==> config.mk <==
export PLATFORM = asap7
export DESIGN_NAME = muldiv_unit
export DESIGN_NICKNAME = d
export VERILOG_FILES = /design/src/rtl/muldiv_unit_pkg.sv /design/src/rtl/muldiv_unit_step.sv /design/src/rtl/muldiv_unit.sv
export SDC_FILE = /design/constraint.sdc
export NUM_CORES = 1
export LEC_CHECK = 0
export ABC_CLOCK_PERIOD_IN_PS = 2010
export BUFFER_PORTS_ARGS = -buffer_cell BUFx2_ASAP7_75t_R
export CELL_PAD_IN_SITES_DETAIL_PLACEMENT = 2
export CELL_PAD_IN_SITES_GLOBAL_PLACEMENT = 2
export CORE_MARGIN = 1
export CORE_UTILIZATION = 45
export CORNER = WC
export DETAILED_ROUTE_END_ITERATION = 10
export GPL_TIMING_DRIVEN = 0
export PLACE_DENSITY = 0.92
export SYNTH_ARGS = -nofsm -noshare
export SYNTH_HDL_FRONTEND = slang
export SYNTH_SLANG_ARGS = --single-unit
==> constraint.sdc <==
# times in ps, capacitances in fF
create_clock -name clk -period 2010 [get_ports clk]
set_input_delay 402 -clock clk [delete_from_list [all_inputs] [get_ports clk]]
set_output_delay 402 -clock clk [all_outputs]
set_load 10 [all_outputs]
==> src/rtl/muldiv_unit_pkg.sv <==
`default_nettype none
// ============================================================================
//  Module   : muldiv_unit_pkg
//  Brief    : Shared definitions for the multi-cycle multiply/divide unit:
//             architectural width, operation codes, FSM states, op helpers.
//  Revision : 1.0 - initial release
// ============================================================================
package muldiv_unit_pkg;

  // Default architectural register width
  localparam int ARCH_WIDTH = 32;

  // Operation code encoding
  localparam int MDOp_WIDTH = 3;
  localparam logic [MDOp_WIDTH-1:0] MDOp_MULLW  = 3'b000;
  localparam logic [MDOp_WIDTH-1:0] MDOp_MULHW  = 3'b001;
  localparam logic [MDOp_WIDTH-1:0] MDOp_MULHWU = 3'b010;
  localparam logic [MDOp_WIDTH-1:0] MDOp_DIVW   = 3'b100;
  localparam logic [MDOp_WIDTH-1:0] MDOp_DIVWU  = 3'b101;

  // Controller states
  typedef enum logic [1:0] {
    ST_IDLE = 2'd0,
    ST_RUN  = 2'd1,
    ST_FIX  = 2'd2,
    ST_DONE = 2'd3
  } md_state_e;

  // Operations that work on absolute values and correct the sign in FIX
  function automatic logic is_signed_op(input logic [MDOp_WIDTH-1:0] op);
    return (op == MDOp_MULLW) || (op == MDOp_MULHW) || (op == MDOp_DIVW);
  endfunction

  function automatic logic is_div_op(input logic [MDOp_WIDTH-1:0] op);
    return (op == MDOp_DIVW) || (op == MDOp_DIVWU);
  endfunction

  function automatic logic is_legal_op(input logic [MDOp_WIDTH-1:0] op);
    return (op == MDOp_MULLW) || (op == MDOp_MULHW) || (op == MDOp_MULHWU) ||
           (op == MDOp_DIVW)  || (op == MDOp_DIVWU);
  endfunction

endpackage
`default_nettype wire

==> src/rtl/muldiv_unit_step.sv <==
`default_nettype none
// ============================================================================
//  Module   : muldiv_step
//  Brief    : One combinational radix-2 iteration. Multiply: conditional add
//             of the multiplicand into the upper half, then shift right.
//             Divide: shift left, trial subtract, restore on borrow and
//             shift the quotient bit into the low half.
//  Revision : 1.0 - initial release
// ============================================================================
module muldiv_step #(
  parameter int WIDTH = 32
) (
  input  logic                 mode_i,   // 0 = multiply, 1 = divide
  input  logic [2*WIDTH-1:0]   acc_i,
  input  logic [WIDTH-1:0]     opnd_i,   // multiplicand or divisor magnitude
  output logic [2*WIDTH-1:0]   acc_o
);

  logic [WIDTH:0] w_mul_sum;
  logic [WIDTH:0] w_div_rem;
  logic [WIDTH:0] w_div_trial;
  logic           w_qbit;

  // Compute both iteration kinds and select by mode
  always_comb begin
    w_mul_sum   = {1'b0, acc_i[2*WIDTH-1:WIDTH]} +
                  (acc_i[0] ? {1'b0, opnd_i} : {(WIDTH+1){1'b0}});
    // Partial remainder shifted left with the next dividend bit
    w_div_rem   = acc_i[2*WIDTH-1:WIDTH-1];
    w_div_trial = w_div_rem - {1'b0, opnd_i};
    // Remainder stays below the divisor, so bit WIDTH is a pure borrow flag
    w_qbit      = ~w_div_trial[WIDTH];
    if (mode_i) begin
      acc_o = {(w_qbit ? w_div_trial[WIDTH-1:0] : w_div_rem[WIDTH-1:0]),
               acc_i[WIDTH-2:0], w_qbit};
    end else begin
      acc_o = {w_mul_sum, acc_i[WIDTH-1:1]};
    end
  end

endmodule
`default_nettype wire

==> src/rtl/muldiv_unit.sv <==
`default_nettype none
// ============================================================================
//  Module   : muldiv_unit
//  Brief    : Iterative integer multiply/divide for the execute stage with
//             start/ready/done handshake, flush, overflow and CR0 flags.
//  Revision : 1.0 - initial release
// ============================================================================
module muldiv_unit
  import muldiv_unit_pkg::*;
#(
  parameter int WIDTH = ARCH_WIDTH
) (
  input  logic                  clk,
  input  logic                  rst,
  input  logic                  start_i,
  input  logic [MDOp_WIDTH-1:0] op_i,
  input  logic [0:WIDTH-1]      a_i,
  input  logic [0:WIDTH-1]      b_i,
  input  logic                  flush_i,
  output logic                  ready_o,
  output logic                  done_o,
  output logic [0:WIDTH-1]      result_o,
  output logic                  ov_o,
  output logic [2:0]            cr0_o
);

  localparam int              CNT_W    = $clog2(WIDTH);
  localparam logic [CNT_W-1:0] CNT_LOAD = CNT_W'(WIDTH - 1);

  md_state_e                 state_q, state_d;
  logic [CNT_W-1:0]          cnt_q;
  logic [2*WIDTH-1:0]        acc_q;
  logic [WIDTH-1:0]          opnd_q;
  logic [MDOp_WIDTH-1:0]     op_q;
  logic                      neg_q;
  logic [WIDTH-1:0]          result_q;
  logic                      ov_q;
  logic [2:0]                cr0_q;

  logic [WIDTH-1:0]   w_a, w_b, w_a_mag, w_b_mag;
  logic               w_signed, w_a_neg, w_b_neg;
  logic               w_accept, w_early, w_illegal;
  logic [2*WIDTH-1:0] w_step;
  logic [2*WIDTH-1:0] w_prod_s;
  logic [WIDTH-1:0]   w_quot_s;
  logic [WIDTH-1:0]   w_fix_res;
  logic               w_fix_ov;

  // Operand decode at accept: magnitudes and early-out detection
  always_comb begin
    w_a       = a_i;
    w_b       = b_i;
    w_signed  = is_signed_op(op_i);
    w_a_neg   = w_signed & w_a[WIDTH-1];
    w_b_neg   = w_signed & w_b[WIDTH-1];
    w_a_mag   = w_a_neg ? -w_a : w_a;
    w_b_mag   = w_b_neg ? -w_b : w_b;
    w_illegal = ~is_legal_op(op_i);
    w_early   = w_illegal ||
                (is_div_op(op_i) && (w_b == '0)) ||
                ((op_i == MDOp_DIVW) && (w_a == {1'b1, {(WIDTH-1){1'b0}}}) &&
                 (w_b == '1));
    w_accept  = start_i & ready_o & ~flush_i;
  end

  muldiv_step #(.WIDTH(WIDTH)) u_step (
    .mode_i (is_div_op(op_q)),
    .acc_i  (acc_q),
    .opnd_i (opnd_q),
    .acc_o  (w_step)
  );

  // Sign correction and overflow for the final result
  always_comb begin
    w_prod_s  = neg_q ? -acc_q : acc_q;
    w_quot_s  = neg_q ? -acc_q[WIDTH-1:0] : acc_q[WIDTH-1:0];
    w_fix_res = '1;
    w_fix_ov  = 1'b0;
    case (op_q)
      MDOp_MULLW: begin
        w_fix_res = w_prod_s[WIDTH-1:0];
        w_fix_ov  = ~((&w_prod_s[2*WIDTH-1:WIDTH-1]) | ~(|w_prod_s[2*WIDTH-1:WIDTH-1]));
      end
      MDOp_MULHW:  w_fix_res = w_prod_s[2*WIDTH-1:WIDTH];
      MDOp_MULHWU: w_fix_res = acc_q[2*WIDTH-1:WIDTH];
      MDOp_DIVW:   w_fix_res = w_quot_s;
      MDOp_DIVWU:  w_fix_res = acc_q[WIDTH-1:0];
      default:     w_fix_res = '1;
    endcase
  end

  // State register
  always_ff @(posedge clk or posedge rst) begin
    if (rst) state_q <= ST_IDLE;
    else     state_q <= state_d;
  end

  // Next-state logic; flush overrides every transition
  always_comb begin
    state_d = state_q;
    case (state_q)
      ST_IDLE, ST_DONE: begin
        if (w_accept) state_d = w_early ? ST_DONE : ST_RUN;
        else          state_d = ST_IDLE;
      end
      ST_RUN:  if (cnt_q == '0) state_d = ST_FIX;
      ST_FIX:  state_d = ST_DONE;
      default: state_d = ST_IDLE;
    endcase
    if (flush_i) state_d = ST_IDLE;
  end

  // Handshake outputs decoded from the registered state
  always_comb begin
    ready_o = (state_q == ST_IDLE) || (state_q == ST_DONE);
    done_o  = (state_q == ST_DONE);
  end

  // Datapath: operand load, iteration, and result/flag registers
  always_ff @(posedge clk or posedge rst) begin
    if (rst) begin
      cnt_q    <= '0;
      acc_q    <= '0;
      opnd_q   <= '0;
      op_q     <= '0;
      neg_q    <= 1'b0;
      result_q <= '0;
      ov_q     <= 1'b0;
      cr0_q    <= 3'b000;
    end else if (w_accept) begin
      op_q  <= op_i;
      cnt_q <= CNT_LOAD;
      if (is_div_op(op_i)) begin
        acc_q  <= {{WIDTH{1'b0}}, w_a_mag};
        opnd_q <= w_b_mag;
      end else begin
        acc_q  <= {{WIDTH{1'b0}}, w_b_mag};
        opnd_q <= w_a_mag;
      end
      neg_q <= w_a_neg ^ w_b_neg;
      if (w_early) begin
        result_q <= w_illegal ? '1 : '0;
        ov_q     <= ~w_illegal;
        cr0_q    <= w_illegal ? 3'b100 : 3'b001;
      end
    end else if (!flush_i && state_q == ST_RUN) begin
      acc_q <= w_step;
      cnt_q <= cnt_q - 1'b1;
    end else if (!flush_i && state_q == ST_FIX) begin
      result_q <= w_fix_res;
      ov_q     <= w_fix_ov;
      cr0_q    <= {w_fix_res[WIDTH-1],
                   ~w_fix_res[WIDTH-1] & (|w_fix_res),
                   ~(|w_fix_res)};
    end
  end

  assign result_o = result_q;
  assign ov_o     = ov_q;
  assign cr0_o    = cr0_q;

endmodule
`default_nettype wire

# Yosys cells after proc, flatten, opt, wreduce, memory -nomap -nowiden
# Cells that the tools add are included.
# classes
addsub,7
eq_ne,16
n_mux,34
bitwise_logic,14
reduce_logical,28
# op_table
op,count
32-bit 2-to-1 mux,12
64-bit 2-to-1 mux,4
32-bit case mux with 5 select lines,1
32-bit negation,3
32-bit == test (second input constant),2
64-bit negation,1
32-bit by 33-bit adder with 33-bit output,1
33-bit AND reduction,1
33-bit OR reduction,1
33-bit by 32-bit subtractor with 33-bit output,1
32-bit zero test,1
32-bit OR reduction,1
3-bit 2-to-1 mux,5
3-bit == test (second input constant),4
1-bit logical OR,10
5-bit 2-to-1 mux,2
2-bit 2-to-1 mux,4
1-bit inverter,7
3-bit by 1-bit == test with 1-bit output (second input constant),2
3-bit by 2-bit == test with 1-bit output (second input constant),2
3-bit zero test,2
2-bit case mux with 3 select lines,1
1-bit AND,5
1-bit logical AND,5
other kinds (15),21
# word_totals
regBits,143
inputBits,71
out_inout_bits,38
elab_cells,108

# Depth between registers and ports, before layout
# Gate-level depths: netlist (run 1).
# logic_depth
depth_word,12
ltp_mapped,19
ltp_nobuf,15

# By module
# From an unflattened synthesis (run 1), not the netlist that was laid out.
# unflattened
hier_cells,2579
hier_area_um2,302.229
# modules_own_cells
mod,instances,cells_per_inst,area_each_um2,seq_area_each_um2
muldiv_unit,1,1542,190.356,53.829
muldiv_step,1,1037,111.872,0.000

# Worst setup path before layout (run 1)
# OpenSTA, ideal clock, no wires.
# synth_path
kind,in2reg
from,in b_i[28] (netlist name)
to,"reg result_q[20], in the netlist result_o[11]"
setup_time_ps,35.5
t_arrival_ps,1023.6
required_ps,1974.5
path_slack_ps,950.9
cell_stages,11
path_buffers,2
cell_sequence,OR5x1 -> OR5x1 -> OR4x1 -> OR4x1 -> OR3x1 -> OR4x1 -> AO21x1 -> NAND2x1 -> BUFx3 -> BUFx3 -> OA22x2
# synth_between
elab_chain_len,6
elab_cells_between_ends,8
cone_classes,eq/ne: 2; reduce/logical: 6
# synth_rtl
element,line_no,source
from (decl),muldiv_unit.sv:18,"input logic [0:WIDTH-1] b_i,"
32-bit zero test,muldiv_unit.sv:60,(is_div_op(op_i) && (w_b == '0)) ||
1-bit logical AND,muldiv_unit.sv:60,
1-bit logical OR,muldiv_unit.sv:59,w_early = w_illegal ||
1-bit logical OR (*),muldiv_unit.sv:60,
2-bit by 1-bit inequality test with 1-bit output (no source line) (*),-,
3-bit AND reduction (no source line) (*),-,
to (signal assigned),muldiv_unit.sv:142,result_q <= w_illegal ? '1 : '0;
to (signal assigned),muldiv_unit.sv:150,result_q <= w_fix_res;
to (decl),muldiv_unit.sv:36,logic [WIDTH-1:0] result_q;
# Every way passes the cells marked *; elsewhere a longest branch is shown, timed or not.
# A chain may end at the register's enable or synchronous reset.

# Worst setup path in the final report (run 1)
# layout_path
from,reg acc_q[0]
to,reg acc_q[61]
# layout_between
elab_chain_len,5
# layout_rtl
element,line_no,source
from (decl),muldiv_unit.sv:32,logic [2*WIDTH-1:0] acc_q;
from (signal assigned),muldiv_unit.sv:134,"acc_q <= {{WIDTH{1'b0}}, w_a_mag};"
from (signal assigned),muldiv_unit.sv:137,"acc_q <= {{WIDTH{1'b0}}, w_b_mag};"
from (signal assigned),muldiv_unit.sv:147,acc_q <= w_step;
32-bit 2-to-1 mux,muldiv_unit_step.sv:27,"(acc_i[0] ? {1'b0, opnd_i} : {(WIDTH+1){1'b0}});"
32-bit by 33-bit adder with 33-bit output,muldiv_unit_step.sv:26,"w_mul_sum = {1'b0, acc_i[2*WIDTH-1:WIDTH]} +"
64-bit 2-to-1 mux,muldiv_unit_step.sv:33,if (mode_i) begin
64-bit 2-to-1 mux,muldiv_unit.sv:146,end else if (!flush_i && state_q == ST_RUN) begin
64-bit 2-to-1 mux,muldiv_unit.sv:130,end else if (w_accept) begin
# Every way passes these cells. The select of a mux whose other input is x is not followed.

==> impl_metrics.env, run 1 <==
export IMPL_status="completed"
export IMPL_synth_cells=2284
export IMPL_dieArea_um2=711.7
export IMPL_synth_main_ff_cell="DFFASRHQNx1"
export IMPL_worstRegToRegCells=18
export IMPL_nFillCells=4133
export IMPL_relSlewSlack_pct=47.90
export IMPL_yosysMostFrequentCell="AO21x1"
export IMPL_placed_cells=2718
export IMPL_finalSetupViolCount=0
export IMPL_pin_count=109
export IMPL_grt_max_degree=40
export IMPL_hold_buffers=0
export IMPL_syn_avg_cell_area_um2=0.1200
export IMPL_antenna_cells=0
export IMPL_synth_top_area_share_pct=19.64
export IMPL_drt_pre_antenna_iters=4
export IMPL_die_x_um=26.68
export IMPL_cts_setup_buffers=0
export IMPL_rsz0062_at_grt="no"
export IMPL_core_rowCount=91
export IMPL_cp_max_fo=10
export IMPL_ys_async_sr_fraction_pct=100.0
export IMPL_cts_tree="built"
export IMPL_fin_skew_ps=14.21
export IMPL_initial_core_util_pct=45.29
export IMPL_period_minus_slack_ps=1236
export IMPL_period_share_pct=61.50
export IMPL_grt_pass1_wl_um=15410
export IMPL_wl_m2_um=3592
export IMPL_hold_viol_final=0
export IMPL_die_y_um=26.68
export IMPL_grt_overflow=0
export IMPL_tightest_slew_ps=166.7
export IMPL_fin_setup_tns_ps=0
export IMPL_min_path_type="flip-flop to flip-flop"
export IMPL_power_leakage_uw=3.423
export IMPL_gp_congestion=0.6904
export IMPL_nets=2629
export IMPL_vias_per_cell=9.391
export IMPL_power_uw=972.8
export IMPL_ys_seq_area_share_pct=19.64
export IMPL_cts_resized=0
export IMPL_setup_worst_path_start_class="flip-flop"
export IMPL_netlist_area_um2=274.0
export IMPL_synth_seq_cells=142
export IMPL_syn_to_final_growth_pct=10.72
export IMPL_min_path_cells=1
export IMPL_groute_usage_overall_pct=18.34
export IMPL_drc=0
export IMPL_cts_max_level=4
export IMPL_synth_largest_area_cell="DFFASRHQNx1"
export IMPL_critPathKind="flip-flop to flip-flop"
export IMPL_slew_viol_final=0
export IMPL_routedWlPerCell_um=4.023
export IMPL_fmax_mhz=808.9
export IMPL_cts_made_buffers=17
export IMPL_wl_m4_um=1577
export IMPL_cts_root_buf="BUFx8"
export IMPL_drt_initial_drc_count=522
export IMPL_clk_pin_slew_ps=23
export IMPL_vias=25830
export IMPL_power_density_nw_per_um2=3206
export IMPL_routed_wl_um=11060
export IMPL_cts_buffer_depth=2
export IMPL_final_area_um2=303.4
export IMPL_endpoint_kind="flip-flop"
export IMPL_fin_cells=2750
export IMPL_coreArea_um2=605.0
export IMPL_required_ps=2118
export IMPL_grt_pass1_vias=23010
export IMPL_worstSkewPairLatency_ps=127
export IMPL_topRoutingLayerUsed="M6"
export IMPL_synthTopCellsByArea="DFFASRHQNx1, XNOR2x2, AO21x1"
export IMPL_placed_cell_area_um2=294.6
export IMPL_cts_sinks=142
export IMPL_cp_arrival_ps=1345
export IMPL_cap_violations=0
export IMPL_synth_cell_types=42
export IMPL_dr_wl_m3_um=5397
export IMPL_max_vdd_ir_drop_v=0.0008840
export IMPL_yosys_warnings=1
export IMPL_drtAntennaViolNets=0
export IMPL_dpl_hpwl_um=8725
export IMPL_drive_above_1_share_pct=44.51
export IMPL_ys_top_cells_by_count="AO21x1, XNOR2x2, BUFx2"
export IMPL_port_buffers=107
-- routing by layer --
metal,up-vias,GRT usage [%]
M6,0,0
M5,10,5.542
M3,2367,38.05
M7,-,0
M2,14610,39.16
M4,307,6.682
M1,8531,-
-- worst paths after layout --
| check | to | from | slack [ps] |
|---|---|---|---|
| worst max-delay path | acc_q[61] | acc_q[0] | 774 |
| worst min-delay path | result_o[3] | result_o[3] | 82 |
| worst max register to register | acc_q[61] | acc_q[0] | 774 |
| worst min register to register | result_o[3] | result_o[3] | 82 |
| max in group asynchronous | opnd_q[16] | rst | 1487 |
| min in group asynchronous | result_o[23] | rst | 297 |
-- cells in the final DEF, fill, tap and decap left out, types with 9 or more instances in the layout --
master / n
AOI22x1: 13
NOR2x1: 93
OR2x2: 40
NAND3x1: 16
XNOR2x2: 206
OA211x2: 65
AOI21x1: 47
MAJx2: 42
TIEHIx1: 142
OR5x1: 10
AO221x1: 22
OR3x1: 60
AO222x2: 21
AO32x1: 22
AOI211x1: 12
AND2x2: 174
OA22x2: 26
AND4x1: 78
BUFx3: 11
AO21x1: 237
BUFx2: 306
AND5x1: 33
AO31x2: 9
OA21x2: 152
AO22x1: 19
NAND2x1: 99
XOR2x2: 35
BUFx16f: 20
DFFASRHQNx1: 142
OAI21x1: 45
INVx1: 160
AND3x1: 126
OR4x1: 33
-- sequential cells by signal, summed over array words and instances, names as in the netlist --
register	flops
state_q	2
result_o	32
cr0_o	2
ov_o	1
acc_q	64
neg_q	1
op_q	3
cnt_q	5
opnd_q	32
-- report_power, final --
group / internal (µW) / total [µW] / switching, µW
Combinational: 334 / 753 / 416
Clock: 50.7 / 89.3 / 38.5
Sequential: 107 / 131 / 23.7
-- logic make-up after synthesis --
logic type                 count (synthesis)  synth area share [%]
and+or+nand+nor                          768                 26.15
AOI/OAI and AO/OA                        714                 29.57
buffers and inverters                    373                 8.279
xor gates and xnor gates                 241                 14.10
DFF                                      142                 19.64
adders and majority gates                 45                 2.235
other                                      1               0.01596
-- through the flow --
stage	util [%]	hold WS, ps	setup slack, ps
2_1_floorplan	-	79.15	930.5
3_3_place_gp	48.48	81.61	665.8
3_5_place_dp	48.70	83.11	801.3
4_1_cts	50.15	82.77	798.1
5_1_grt	50.15	85.70	761.2
6_report	50.15	81.95	773.8
-- critical path: stages (launching register included) --
cell and delay (ps):
DFFASRHQNx1 91, BUFx2 70, BUFx2 89, BUFx2 88, BUFx2 82, BUFx2 80, OR3x1 58, FAx1 39
BUFx2 55, OA211x2 63, AO221x1 66, AO32x1 59, OA31x2 47, OA211x2 63, AO32x1 63, AOI22x1 40
OA21x2 50, XNOR2x2 53, AO221x1 44
-- area by class of cell --
| class | instances | area (µm²) | share of cell area, % |
|---|---|---|---|
| Buffer | 211 | 15.59 | 5.137 |
| Tap cell | 182 | 5.307 | 1.749 |
| Tie cell | 142 | 6.211 | 2.047 |
| Clock buffer | 18 | 5.511 | 1.817 |
| Timing Repair Buffer | 111 | 9.083 | 2.994 |
| Clock inverter | 14 | 3.251 | 1.072 |
| Sequential cell | 142 | 53.83 | 17.74 |
| Inverter | 162 | 7.144 | 2.355 |
| Multi-Input combinational cell | 1768 | 197.5 | 65.09 |
No activity file was read; power rests on OpenSTA's default activity.
==> run 2, diff against run 1 <==
--- a/config.mk
+++ b/config.mk
@@ -5,16 +5,16 @@
 export SDC_FILE = /design/constraint.sdc
 export NUM_CORES = 1
 export LEC_CHECK = 0
-export ABC_CLOCK_PERIOD_IN_PS = 2010
+export ABC_CLOCK_PERIOD_IN_PS = 1050
 export BUFFER_PORTS_ARGS = -buffer_cell BUFx2_ASAP7_75t_R
 export CELL_PAD_IN_SITES_DETAIL_PLACEMENT = 2
 export CELL_PAD_IN_SITES_GLOBAL_PLACEMENT = 2
 export CORE_MARGIN = 1
-export CORE_UTILIZATION = 45
+export CORE_UTILIZATION = 37
 export CORNER = WC
 export DETAILED_ROUTE_END_ITERATION = 10
 export GPL_TIMING_DRIVEN = 0
-export PLACE_DENSITY = 0.92
+export PLACE_DENSITY = 0.81
 export SYNTH_ARGS = -nofsm -noshare
 export SYNTH_HDL_FRONTEND = slang
 export SYNTH_SLANG_ARGS = --single-unit
==> constraint.sdc (replaced) <==
# times in ps, capacitances in fF
create_clock -name clk -period 1050 [get_ports clk]
set_input_delay 210 -clock clk [delete_from_list [all_inputs] [get_ports clk]]
set_output_delay 210 -clock clk [all_outputs]
set_load 10 [all_outputs]
==> run 2 against run 1 <==
Setup slack got worse by 770 ps. Via count shrank 1.9%. Final cell count rose by 2.4%. First-iteration DRC count shrank 6.5%. Design area increased by 0.54%. Clock skew grew 9.1 ps. Critical endpoint is now acc_q[63]. Largest cell class unchanged.
==> impl_metrics.env, run 2 (same netlist as run 1, synthesis figures left out) <==
export IMPL_tightest_slew_ps=228.3
export IMPL_wl_m4_um=1318
export IMPL_vias_per_cell=9.000
export IMPL_grt_pass1_vias=22410
export IMPL_cp_max_fo=37
export IMPL_clockPowerShare_pct=9.6
export IMPL_setup_slack_ps=7.937
export IMPL_worstSkewPairLatency_ps=135
export IMPL_layout_common_cells="BUFx2, AO21x1, XNOR2x2, AND2x2, INVx1"
export IMPL_cts_tree="built"
export IMPL_fin_setup_tns_ps=0
export IMPL_largest_reg_flops=64
export IMPL_dpl_hpwl_um=8834
export IMPL_p_sw_uw=906.0
export IMPL_nets=2626
export IMPL_cts_buffer_depth=2
export IMPL_fin_cells=2816
export IMPL_fmax_mhz=959.6
export IMPL_combPwrFrac_pct=76.9
export IMPL_nFillCells=4753
export IMPL_endpoint_kind="flip-flop"
export IMPL_clk_pin_slew_ps=26
export IMPL_required_ps=1147
export IMPL_dieArea_um2=853.5
export IMPL_core_rowCount=100
export IMPL_grt_max_degree=38
export IMPL_routed_wl_um=10900
export IMPL_syn_to_final_growth_pct=11.31
export IMPL_die_x_um=29.21
export IMPL_rsz0062_at_grt="no"
export IMPL_p_sw_share_pct=48.97
export IMPL_period_share_pct=99.24
export IMPL_dr_wl_m3_um=5289
export IMPL_max_vdd_ir_drop_v=0.002152
export IMPL_critPathKind="flip-flop to flip-flop"
export IMPL_vias=25340
export IMPL_cts_sinks=142
export IMPL_setup_worst_path_start_class="flip-flop"
export IMPL_cts_max_level=4
export IMPL_post_place_ws_ps=-149.6
export IMPL_fin_skew_ps=23.30
export IMPL_antenna_cells=0
export IMPL_period_minus_slack_ps=1042
export IMPL_postLayoutCoreUtil_pct=41.59
export IMPL_relSlewSlack_pct=28.65
export IMPL_min_path_type="flip-flop to flip-flop"
export IMPL_drt_initial_drc_count=488
export IMPL_cts_root_buf="BUFx8"
export IMPL_status="completed"
export IMPL_finalSetupViolCount=0
export IMPL_cap_violations=0
export IMPL_groute_usage_overall_pct=14.84
export IMPL_drtAntennaViolNets=0
export IMPL_grt_pass1_wl_um=15150
export IMPL_internal_power_uw=940.6
export IMPL_seq_power_share_pct=13.5
export IMPL_power_leakage_uw=3.429
export IMPL_regMostFlops="acc_q"
export IMPL_gp_congestion=0.6794
export IMPL_cts_made_buffers=17
export IMPL_pin_count=109
export IMPL_wl_m2_um=3966
export IMPL_hold_viol_final=0
export IMPL_grt_overflow=0
export IMPL_final_common_cell="BUFx2"
export IMPL_power_density_nw_per_um2=6065
export IMPL_cts_setup_buffers=0
export IMPL_drive_above_1_share_pct=44.44
export IMPL_coreArea_um2=733.4
export IMPL_drt_pre_antenna_iters=4
export IMPL_initial_core_util_pct=37.37
export IMPL_routedWlPerCell_um=3.869
export IMPL_port_buffers=107
export IMPL_die_y_um=29.21
export IMPL_placed_cells=2787
export IMPL_slew_viol_final=0
export IMPL_hold_worst_slack_ps=82.22
export IMPL_cp_arrival_ps=1139
export IMPL_drc=0
export IMPL_hold_buffers=0
==> run 2: layout make-up <==
cell class / instances / area (µm²) / area share, %
buffer: 208 / 15.38 / 5.043
clock buffer: 17 / 5.307 / 1.740
clock inverter: 15 / 3.281 / 1.075
inverter: 162 / 7.144 / 2.342
multi-input combinational: 1768 / 197.5 / 64.74
sequential: 142 / 53.83 / 17.65
tap: 251 / 7.319 / 2.400
tie: 142 / 6.211 / 2.036
timing repair buffer: 111 / 9.083 / 2.978
==> run 2: worst paths after layout <==
path                         startpoint           end  slack (ps)  cells after the start
setup / recovery               acc_q[0]     acc_q[63]           8                     16
hold / removal             result_o[29]  result_o[29]          82                      1
setup reg to reg               acc_q[0]     acc_q[63]           8                     16
hold reg to reg            result_o[29]  result_o[29]          82                      1
max in group asynchronous           rst    opnd_q[19]         738                      5
min in group asynchronous           rst  result_o[24]          92                      2
==> run 2: power by group through the flow <==
stage / combinational, µW / clock (µW) / sequential (µW)
finish: 1420 / 177 / 249
detailed placement: 1390 / 0 / 251
floorplan: 1140 / 0 / 241
CTS: 1400 / 178 / 248
global placement: 1380 / 0 / 251
global route: 1460 / 183 / 252
==> run 2: worst max-delay path: stages, from the launching register on <==
cell	delay, ps
DFFASRHQNx1	95
BUFx3	89
BUFx2	95
OR3x1	73
FAx1	41
BUFx2	58
AO21x1	48
AO221x1	52
AND5x1	72
OA31x2	61
OA211x2	55
AND4x1	59
OA31x2	52
AND3x1	39
OA21x2	35
AO32x1	36
BUFx2	27
==> run 2: metal layers <==
metal	up-vias	part of all wire [%]	global-route usage [%]
M1	8525	-	-
M2	14560	36	33.73
M3	1986	49	30.31
M4	259	12	5.042
M5	10	2.9	3.098
M6	0	0.037	0
M7	-	0	0
==> run 2: timing repair <==
item | CTS | global route
setup endpoints to repair | 11 | 0
hold endpoints to repair | 0 | 0
gates resized for setup | 1 | 0
==> run 2: through the flow <==
stage,area [µm²],power (µW)
finish,305.0,1850
global route,305.0,1891
CTS,305.0,1824
detailed placement,296.6,1645
global placement,295.3,1629
floorplan,280.2,1384
==> run 3, diff against run 2 <==
--- a/config.mk
+++ b/config.mk
@@ -5,12 +5,13 @@
 export SDC_FILE = /design/constraint.sdc
 export NUM_CORES = 1
 export LEC_CHECK = 0
+export ABC_AREA = 1
 export ABC_CLOCK_PERIOD_IN_PS = 1050
 export BUFFER_PORTS_ARGS = -buffer_cell BUFx2_ASAP7_75t_R
 export CELL_PAD_IN_SITES_DETAIL_PLACEMENT = 2
 export CELL_PAD_IN_SITES_GLOBAL_PLACEMENT = 2
 export CORE_MARGIN = 1
-export CORE_UTILIZATION = 37
+export CORE_UTILIZATION = 36
 export CORNER = WC
 export DETAILED_ROUTE_END_ITERATION = 10
 export GPL_TIMING_DRIVEN = 0
==> run 3 against run 2 <==
Clock power about the same. Maximum frequency is 25% higher. Setup slack gained 210 ps. Die area rose by 13%. Hold slack improved by 1.4 ps. Count of clock-buffer cells in the layout is the same. Sequential share of layout area fell by 1.7 points. Non-clock buffer count shrank 62. Largest cell class unchanged.
==> impl_metrics.env, run 3 <==
export IMPL_vias_per_cell=8.071
export IMPL_synth_cells=2784
export IMPL_drt_initial_drc_count=452
export IMPL_status="completed"
export IMPL_power_leakage_uw=3.582
export IMPL_cap_violations=0
export IMPL_period_minus_slack_ps=833.9
export IMPL_core_rowCount=107
export IMPL_postLayoutCoreUtil_pct=40.14
export IMPL_regMostFlops="acc_q"
export IMPL_dieArea_um2=967.0
export IMPL_die_x_um=31.10
export IMPL_post_place_ws_ps=224.8
export IMPL_initial_core_util_pct=36.32
export IMPL_cts_sinks=142
export IMPL_wl_m2_um=4368
export IMPL_layout_common_cells="AO21x1, INVx1, NOR2x1, NAND2x1, BUFx2"
export IMPL_cts_buffer_depth=2
export IMPL_required_ps=1131
export IMPL_endpoint_kind="flip-flop"
export IMPL_syn_to_final_growth_pct=10.54
export IMPL_path_cells="INVx1, NOR2x1, FAx1, INVx1, AO22x1, OAI21x1, NAND2x1, OAI21x1, AOI21x1, OAI21x1, XOR2x2, BUFx6f, OAI21x1, NOR2x1, AOI21x1, OAI21x1"
export IMPL_grt_pass1_vias=24880
export IMPL_setup_slack_ps=216.1
export IMPL_nets=3130
export IMPL_grt_overflow=0
export IMPL_synthTopCellsByArea="DFFASRHQNx1, AO21x1, NOR2x1"
export IMPL_netlist_area_um2=304.8
export IMPL_syn_avg_cell_area_um2=0.1095
export IMPL_clockPowerShare_pct=8.1
export IMPL_fin_skew_ps=23.53
export IMPL_drtAntennaViolNets=0
export IMPL_p_sw_uw=1169
export IMPL_cp_common_cell="OAI21x1"
export IMPL_synth_top_area_share_pct=17.66
export IMPL_largest_reg_flops=64
export IMPL_cp_slowest_stage_delay_ps=135
export IMPL_synth_largest_area_cell="DFFASRHQNx1"
export IMPL_port_buffers=108
export IMPL_cts_resized=0
export IMPL_seq_power_share_pct=13.1
export IMPL_pin_count=109
export IMPL_cts_tree="built"
export IMPL_dpl_hpwl_um=9762
export IMPL_cpMaxStageDelayCell="DFFASRHQNx1"
export IMPL_synth_main_ff_cell="DFFASRHQNx1"
export IMPL_routedWlPerCell_um=3.437
export IMPL_worstSkewPairLatency_ps=133
export IMPL_p_sw_share_pct=54.69
export IMPL_drt_pre_antenna_iters=4
export IMPL_groute_usage_overall_pct=14.06
export IMPL_synth_cell_types=47
export IMPL_slew_viol_final=0
export IMPL_ys_seq_area_share_pct=17.66
export IMPL_gp_congestion=0.6547
export IMPL_min_path_type="flip-flop to flip-flop"
export IMPL_critPathKind="flip-flop to flip-flop"
export IMPL_cp_max_fo=10
export IMPL_max_vdd_ir_drop_v=0.002035
export IMPL_cts_made_buffers=17
export IMPL_vias=26930
export IMPL_routed_wl_um=11470
export IMPL_clk_pin_slew_ps=23
export IMPL_fmax_mhz=1199
export IMPL_synth_seq_cells=142
export IMPL_cts_setup_buffers=0
export IMPL_nFillCells=5578
export IMPL_rsz0062_at_grt="no"
export IMPL_hold_viol_final=0
export IMPL_coreArea_um2=839.3
export IMPL_fin_cells=3337
export IMPL_setup_worst_path_start_class="flip-flop"
export IMPL_ys_top_cells_by_count="AO21x1, INVx1, NOR2x1"
export IMPL_grt_max_degree=38
export IMPL_ys_async_sr_fraction_pct=100.0
export IMPL_finalSetupViolCount=0
export IMPL_wl_m4_um=1073
export IMPL_dr_wl_m3_um=5732
export IMPL_period_share_pct=79.42
export IMPL_drc=0
export IMPL_antenna_cells=0
export IMPL_grt_pass1_wl_um=16230
export IMPL_die_y_um=31.10
export IMPL_yosys_warnings=1
export IMPL_final_common_cell="AO21x1"
export IMPL_cts_max_level=4
export IMPL_placed_cells=3305
export IMPL_cts_root_buf="BUFx8"
export IMPL_drive_above_1_share_pct=26.23
export IMPL_relSlewSlack_pct=37.47
export IMPL_combPwrFrac_pct=78.7
export IMPL_cp_arrival_ps=914
export IMPL_power_density_nw_per_um2=6346
export IMPL_hold_buffers=0
export IMPL_tightest_slew_ps=200.1
export IMPL_internal_power_uw=965.3
run 3: per-stage QoR:
stage	hold slack (ps)	total power, µW	setup TNS [ps]	instance area, µm²
2_1_floorplan	80.75	1648	0	311.0
3_3_place_gp	84.05	1916	-10298	326.7
3_5_place_dp	84.58	1939	0	328.0
4_1_cts	84.44	2120	0	336.9
5_1_grt	86.98	2202	0	336.9
6_report	83.58	2138	0	336.9
run 3: kinds of logic (layout without fill, tap and decap cells):
kind of cell | after synthesis | in the layout | synth area share [%]
other | 1 | 142 | 0.01435
DFF | 142 | 142 | 17.66
xor gates and xnor gates | 167 | 167 | 8.797
AOI/OAI and AO/OA | 873 | 873 | 30.39
adders and majority gates | 21 | 21 | 0.9758
buffers and inverters | 516 | 660 | 9.514
and+or+nand+nor | 1064 | 1064 | 32.65
run 3: power by group through the flow:
stage | Clock [µW] | Combinational (µW) | Sequential, µW
after floorplan | 0 | 1390 | 261
after global placement | 0 | 1640 | 280
after detailed placement | 0 | 1660 | 281
after CTS | 176 | 1670 | 278
after global routing | 181 | 1740 | 283
final | 174 | 1680 | 281
run 3: critical path, delay by kind of cell (launching register included):
kind	cells	cell delay [ps]
xor gates and xnor gates	1	77
and+or+nand+nor	3	93
adders and majority gates	1	39
buffers and inverters	3	178
DFF	1	135
AOI/OAI and AO/OA	8	262
run 3: worst paths after layout:
path	from	to	slack [ps]	cells past startpoint
worst max-delay path	acc_q[31]	acc_q[54]	216	16
max in group asynchronous	rst	acc_q[49]	742	5
worst min register to register	result_o[29]	result_o[29]	84	1
worst min-delay path	result_o[29]	result_o[29]	84	1
worst max register to register	acc_q[31]	acc_q[54]	216	16
min in group asynchronous	rst	result_o[27]	95	2
run 3: cell type report:
type	instances	area, µm²	area share, %
clock buffers	17	5.307	1.575
tie cells	142	6.211	1.843
repair buffers	112	9.156	2.718
well taps	268	7.815	2.319
flip-flops and latches	142	53.83	15.98
inverters	371	16.56	4.916
multi-input cells	2125	221.9	65.87
plain buffers	145	12.48	3.704
clock inverters	15	3.630	1.078
run 3: routing by layer:
| metal | vias up | part of all wire, % | GRT usage [%] |
|---|---|---|---|
| M1 | 9497 | - | - |
| M2 | 15700 | 38 | 31.74 |
| M3 | 1583 | 50 | 29.72 |
| M4 | 152 | 9.4 | 3.776 |
| M5 | 4 | 2.5 | 2.765 |
| M6 | 0 | 0.035 | 0 |
| M7 | - | 0 | 0 |
